<file path="src/rtl/moore_1011_pkg.sv">
// Shared types and constants for the 1-0-1-1 serial sequence detector.
package moore_1011_pkg;

    typedef enum logic [2:0] {
        S_IDLE = 3'd0,
        S_1    = 3'd1,
        S_10   = 3'd2,
        S_101  = 3'd3,
        S_1011 = 3'd4
    } state_t;

    localparam logic [3:0] PATTERN = 4'b1011;

endpackage

</file>
<file path="src/rtl/moore_1011.sv">
// Moore detector for the serial pattern 1-0-1-1; out is decoded from the
// registered state only, so it has no combinational path from in.
module moore_1011
    import moore_1011_pkg::*;
#(
    parameter int OVERLAP = 1
) (
    input  logic clk,
    input  logic rst,
    input  logic in,
    output logic out
);

    state_t state_q;
    state_t state_d;

    always_ff @(posedge clk) begin
        if (rst) begin
            state_q <= S_IDLE;
        end else begin
            state_q <= state_d;
        end
    end

    always_comb begin
        state_d = S_IDLE;
        case (state_q)
            S_IDLE: state_d = in ? S_1    : S_IDLE;
            S_1:    state_d = in ? S_1    : S_10;
            S_10:   state_d = in ? S_101  : S_IDLE;
            S_101:  state_d = in ? S_1011 : S_10;
            // After a match the trailing "1" may seed a new "10" prefix
            // only when overlapping detection is enabled.
            S_1011: begin
                if (in) begin
                    state_d = S_1;
                end else begin
                    state_d = (OVERLAP != 0) ? S_10 : S_IDLE;
                end
            end
            default: state_d = S_IDLE;
        endcase
    end

    assign out = (state_q == S_1011);

endmodule

</file>
<file path="config.mk">
export PLATFORM = ihp-sg13g2
export DESIGN_NAME = moore_1011
export DESIGN_NICKNAME = d
export VERILOG_FILES = /design/src/rtl/moore_1011_pkg.sv /design/src/rtl/moore_1011.sv
export SDC_FILE = /design/constraint.sdc
export NUM_CORES = 1
export LEC_CHECK = 0
export ABC_CLOCK_PERIOD_IN_PS = 2260
export BUFFER_PORTS_ARGS = -buffer_cell sg13g2_buf_2
export CAP_MARGIN = 10
export CORE_AREA = 18 18 81 84
export DETAILED_ROUTE_END_ITERATION = 12
export DIE_AREA = 0 0 99 102
export SETUP_SLACK_MARGIN = 0.05
export SYNTH_ARGS = -nofsm -noshare
export SYNTH_HDL_FRONTEND = slang
export SYNTH_SLANG_ARGS = --single-unit
</file>
<file path="constraint.sdc">
create_clock -name clk -period 2.26 [get_ports clk]
set_clock_uncertainty 0.2 [all_clocks]
set_input_delay 0.452 -clock clk [delete_from_list [all_inputs] [get_ports clk]]
set_output_delay 0.452 -clock clk [all_outputs]
set_load 0.02 [all_outputs]
</file>
# Yosys cells after proc, flatten, opt, wreduce, memory -nomap -nowiden
# Index checks and enable logic that the tools add are counted.
# totals
ff_bits	3
output_inout_bits	1
wordCells	12
# classes
n_eq_ne	4
mux	5
reduce_logical	2
# ops
cell	count
one-hot mux 3 bit (4 select lines)	1
== test 3 x 2 -> 1 bit (second input constant)	2
two-way mux 2 bit	2
== test 3 x 1 -> 1 bit (second input constant)	1
== test 3 bit (second input constant)	1
logical NOT 3 bit	1
two-way mux 3 bit	1
OR reduction 2 bit	1
two-way mux 1 bit	1

# Depth between registers and ports, before layout
# Gate-level depths: netlist (run 1).
# logic_depth
ltp_word	3
ltp_mapped	3
mapped_depth_nobuf	3

# Worst setup path after synthesis (run 1)
# No wires, ideal clock.
# synth_path
path_type	register to output
start	register state_q[0]
end	output port out
t_arrival_ns	0.393
required_ns	1.608
path_slack_ns	1.215
stages_incl_launch_ff	3
path_buffers	0
path_cell_list	dfrbpq_1 nor2_2 and2_1
# synth_via
elab_chain_cells	1
# synth_lines
item	line_no	source
from (decl)	moore_1011.sv:14	state_t state_q;
from (signal assigned)	moore_1011.sv:21	state_q <= state_d;
== test 3 bit	moore_1011.sv:45	assign out = (state_q == S_1011);
to (decl)	moore_1011.sv:11	output logic out
# No other way between the ends.

# Final worst setup path (run 1)
# Same ends and word-level chain as after synthesis.

==> impl_metrics.json, run 1 <==
{
  "initial_utilization_pct": 7.19,
  "top_layer": "Metal3",
  "maxCapViolations": 0,
  "antenna_found_initial": 0,
  "rsz0062_at_grt": "no",
  "cts_made_buffers": 3,
  "critical_path_buf_inv_count": 1,
  "portBuffers": 3,
  "cp-endpoint": "out",
  "fmax_ghz": 0.782,
  "dp.cells": 23,
  "relSlewSlack_pct": 95.6,
  "final_cells": 27,
  "cts_tree": "done",
  "critical_path_depth": 3,
  "end_kind": "primary output",
  "timing_hold_violations_final": 0,
  "gp_congestion": 0.436,
  "clock-root-buffer": "buf_2",
  "ys_warn_count": 1,
  "fin_crit_ns": 1.28,
  "seq_area_frac_synth_pct": 51.0,
  "fin_area_sq_um": 363,
  "worstHoldPathType": "reg -> reg",
  "drc": 0,
  "largestRegisters": "state_q x3",
  "vias": 131,
  "finalSetupViolCount": 0,
  "yosys_register_bits": 3,
  "drive_above_1_share_pct": 25.9,
  "cpPeakStageDelay_ns": 0.21,
  "grt_pass1_wl_um": 856,
  "crit_start": "state_q[0]",
  "syn-cell-area_sq_um": 288,
  "wire_per_inst_um": 18.2,
  "ff2ff_setup_slack_ns": 1.45,
  "postCtsSetupRepairBufs": 0,
  "layout_setup_ws_ns": 0.981,
  "syn_avg_cell_area_sq_um": 16.0,
  "yosysTopAreaCell": "dfrbpq_1",
  "synth_top_area_share_pct": 51.0,
  "metal4WireLength_um": 0,
  "largest_register": "state_q",
  "nNetsFinal": 31,
  "cp_top_family": "flip-flops",
  "grt_max_degree": 8,
  "fanout_violations": 0,
  "crit_type": "reg -> out",
  "hold-worst-slack_ns": 0.128,
  "clkTransAtPathRegs_ns": 0.03,
  "power_density_nw_per_um2": 348,
  "synthCells": 18,
  "insertion_delay_ns": 0.13,
  "placeableCoreArea_sq_um": 4010,
  "fin_crit_sh_pct": 56.6,
  "grt_pass1_vias": 132,
  "metal2Wirelength_um": 383,
  "post-place-ws_ns": 1.13,
  "postPlaceCellArea_sq_um": 330,
  "cp-start-kind": "flop",
  "clock_path_buffers": 2,
  "cts_sinks": 3,
  "die_area_sq_um": 10100,
  "slew_violations": 0,
  "num_rows": 17,
  "arrival_ns": 0.63,
  "syn_to_final_growth_pct": 25.8,
  "ys_types": 14,
  "final_antenna_net_count": 0,
  "largest_register_ff_count": 3,
  "ios": 4,
  "h-tree-depth": 1,
  "post_cts_resized": 0,
  "max-vdd-ir-drop_mv": 0.699,
  "cp_data_required_time_ns": 1.61,
  "worst_pin_slew_ns": 0.111,
  "routed_wirelength_um": 492,
  "die_h_um": 102,
  "crit_path_cell_trace": "nor2_2 > and2_1 > buf_2",
  "grt_usage_pct": 0.970,
  "drt_pre_antenna_iters": 4,
  "crit_slowest_cell": "dfrbpq_1",
  "die_x_um": 99,
  "drt-initial-drc-count": 9,
  "final.setup.tns_ns": 0,
  "taps": 0,
  "status": "finished clean",
  "num_antenna_cells": 0,
  "path_max_fanout": 5,
  "route.metal3.wl_um": 109,
  "final_common_cell": "buf_2",
  "rr_worst_depth": 3,
  "ctsHoldBuffers": 0,
  "vias_per_cell": 4.85,
  "r2r-end": "state_q[1]",
  "r2r-start": "state_q[1]",
  "synth_area_leaders": "dfrbpq_1, a21oi_1, nor2b_1, a21o_1, nand3b_1",
  "p_leak_nw": 226,
  "grt_overflow": 0,
  "final_cell_mix": "buf_2, dfrbpq_1, tiehi, a21oi_1, nor2b_1"
}
## worst min path at each step
stage / cells after the start / startpoint / endpoint / slack, ns
2_1_floorplan: 2 / state_q[0] / state_q[2] / 0.09
3_3_place_gp: 2 / state_q[0] / state_q[2] / 0.11
5_1_grt: 2 / state_q[1] / state_q[2] / 0.15
6_report: 2 / state_q[0] / state_q[2] / 0.13
3_5_place_dp: 2 / state_q[0] / state_q[2] / 0.12
4_1_cts: 2 / state_q[0] / state_q[2] / 0.13
## area by class of cell
class                      count  area [sq um]
timing repair buffer           3          27.2
sequential                     3           147
clock buffer                   3          27.2
fill                         315          3650
tie                            3          21.8
multi-input combinational     14           134
clock inverter                 1          5.44
## cells in the mapped netlist
library cell and n:
nand2b_1 1, nand2_1 1, and2_1 1, tiehi 1, nor2_2 1, nor3_1 1, a22oi_1 1, a21o_1 1
dfrbpq_1 3, a21oi_1 2, nor2_1 1, or2_1 1, nor2b_1 2, nand3b_1 1
## through the flow
stage	total power, mW	utilization [%]
global placement	0.0817	8.24
floorplan	0.0796	-
detailed placement	0.0822	8.24
CTS	0.127	9.05
finish	0.126	9.05
global route	0.134	9.05
## cell families (layout without fill, tap and decap cells)
group,count (synthesis),count (layout),share of synthesized area [%]
DFF,3,3,51.0
and+or+nand+nor,10,10,32.1
other,1,3,2.52
buffers and inverters,0,7,0
AOI/OAI and AO/OA,4,4,14.5
## power breakdown
| group | internal, mW | total, mW | switching (mW) |
|---|---|---|---|
| logic | 0.00355 | 0.00658 | 0.00303 |
| registers | 0.0737 | 0.0750 | 0.00135 |
| clock network | 0.0272 | 0.0446 | 0.0172 |
| total | 0.104 | 0.126 | 0.0215 |
## layer usage
layer	GRT usage (%)	vias to the layer above
Metal4	0	0
Metal5	0	-
Metal2	3.39	54
Metal1	-	77
Metal3	0.780	0
## tightest hold or removal path: stages, from the launching register on
cell and delay, ns:
dfrbpq_1 0.21, nand2_1 0.05, nor3_1 0.03
Note: power is estimated with default switching activity, not from simulation.
==> inputs of run 2 (changes only) <==
--- a/config.mk
+++ b/config.mk
@@ -5,7 +5,7 @@
 export SDC_FILE = /design/constraint.sdc
 export NUM_CORES = 1
 export LEC_CHECK = 0
-export ABC_CLOCK_PERIOD_IN_PS = 2260
+export ABC_CLOCK_PERIOD_IN_PS = 1160
 export BUFFER_PORTS_ARGS = -buffer_cell sg13g2_buf_2
 export CAP_MARGIN = 10
 export CORE_AREA = 18 18 81 84
==> constraint.sdc (replaced) <==
create_clock -name clk -period 1.16 [get_ports clk]
set_clock_uncertainty 0.2 [all_clocks]
set_input_delay 0.232 -clock clk [delete_from_list [all_inputs] [get_ports clk]]
set_output_delay 0.232 -clock clk [all_outputs]
set_load 0.02 [all_outputs]
==> impl_metrics.json, run 2 (synthesis results as in run 1) <==
{
  "vias_per_cell": 4.93,
  "largest_register": "state_q",
  "final_common_cell": "buf_2",
  "grt_pass1_vias": 140,
  "hold_start": "rst",
  "status": "finished clean",
  "crit_type": "reg -> out",
  "gp_congestion": 0.436,
  "vias": 133,
  "grt_usage_pct": 0.897,
  "max-vdd-ir-drop_mv": 0.361,
  "crit_slowest_cell": "dfrbpq_1",
  "rr_worst_depth": 3,
  "portBuffers": 3,
  "hold_depth": 2,
  "ff2ff_setup_slack_ns": 0.34,
  "drt_pre_antenna_iters": 2,
  "largestRegisters": "state_q x3",
  "clkTransAtPathRegs_ns": 0.03,
  "postCtsSetupRepairBufs": 0,
  "fin_crit_sh_pct": 89.9,
  "routed_wirelength_um": 498,
  "clock_path_buffers": 2,
  "power_switching_mw": 0.0418,
  "worstHoldPathType": "in -> reg",
  "grt_overflow": 0,
  "clock-root-buffer": "buf_2",
  "rsz0062_at_grt": "no",
  "p_clk_share_pct": 35.3,
  "r2r-end": "state_q[1]",
  "nNetsFinal": 31,
  "die_area_sq_um": 10100,
  "num_antenna_cells": 0,
  "drc": 0,
  "timing_hold_violations_final": 0,
  "r2r-start": "state_q[1]",
  "fmax_ghz": 0.959,
  "fin_crit_ns": 1.04,
  "total_power_mw": 0.245,
  "fillers": 313,
  "final_antenna_net_count": 0,
  "swShare_pct": 17.0,
  "arrival_ns": 0.61,
  "path_max_fanout": 5,
  "cts_sinks": 3,
  "p_leak_nw": 226,
  "cp-start-kind": "flop",
  "power_density_nw_per_um2": 676,
  "hold-worst-slack_ns": 0.0121,
  "antenna_found_initial": 0,
  "ios": 4,
  "seq_power_share_pct": 59.6,
  "layout_setup_ws_ns": 0.117,
  "final.setup.tns_ns": 0,
  "end_kind": "primary output",
  "p_int_mw": 0.203,
  "slew_violations": 0,
  "placeableCoreArea_sq_um": 4010,
  "num_rows": 17,
  "wire_per_inst_um": 18.4,
  "relSlewSlack_pct": 95.1,
  "insertion_delay_ns": 0.13,
  "pwr-share-comb_pct": 5.1,
  "hold_end": "state_q[1]",
  "largest_register_ff_count": 3,
  "finalSetupViolCount": 0,
  "grt_max_degree": 8,
  "ctsHoldBuffers": 0,
  "initial_utilization_pct": 7.19,
  "cp_data_required_time_ns": 0.73,
  "fanout_violations": 0,
  "post_cts_resized": 0,
  "die_x_um": 99,
  "taps": 0,
  "drive_above_1_share_pct": 25.9,
  "h-tree-depth": 1,
  "final_util_pct": 9.05,
  "die_h_um": 102,
  "syn_to_final_growth_pct": 25.8,
  "multi_input_area_sq_um": 134,
  "cpPeakStageDelay_ns": 0.21,
  "grt_pass1_wl_um": 842,
  "final_cell_mix": "buf_2, dfrbpq_1, tiehi, a21oi_1, nor2b_1",
  "regArea_sq_um": 147,
  "post-place-ws_ns": 0.261,
  "maxCapViolations": 0,
  "dpl.hpwl_um": 373,
  "drt-initial-drc-count": 6,
  "worst_pin_slew_ns": 0.123,
  "crit_path_cell_trace": "nor2_2 > and2_1 > buf_2",
  "cts_made_buffers": 3,
  "cts_tree": "done"
}
## run 2: cell counts in the layout (fill, tap and decap cells not counted)
No cell type changed its count.
## run 2: layout make-up
class	count	area share (%)
clock inverters	1	1.50
repair buffers	3	7.50
multi-input cells	14	37.0
clock buffers	3	7.50
tie cells	3	6.00
flip-flops and latches	3	40.5
## run 2: metal layers
layer   track usage, %  routed length (um)
Metal2            3.24                 410
Metal3           0.632                  87
Metal4               0                   0
Metal5               0                   0
## run 2: per-stage QoR
step | cells | cell area, sq um
after floorplan | 20 | 303
after global placement | 23 | 330
after detailed placement | 23 | 330
after CTS | 27 | 363
after global routing | 27 | 363
final | 27 | 363
## run 2: critical path, delay by kind of cell, from the launching register on
family	cells	cell delay, ns
buf+inv	1	0.09
flops	1	0.21
simple gates	2	0.17
## run 2: worst max-delay path by stage
stage	endpoint	startpoint	slack, ns	cells after the start
3_3_place_gp	out	state_q[0]	0.27	3
3_5_place_dp	out	state_q[0]	0.26	3
5_1_grt	out	state_q[0]	0.07	3
2_1_floorplan	out	state_q[0]	0.33	2
4_1_cts	out	state_q[0]	0.11	3
6_report	out	state_q[0]	0.12	3
## run 2: power groups by stage
stage / combinational, mW / sequential, mW / clock (mW)
CTS: 0.0124 / 0.146 / 0.0880
detailed placement: 0.0123 / 0.147 / 0
global route: 0.0141 / 0.146 / 0.0950
global placement: 0.0118 / 0.147 / 0
finish: 0.0126 / 0.146 / 0.0867
floorplan: 0.00843 / 0.147 / 0
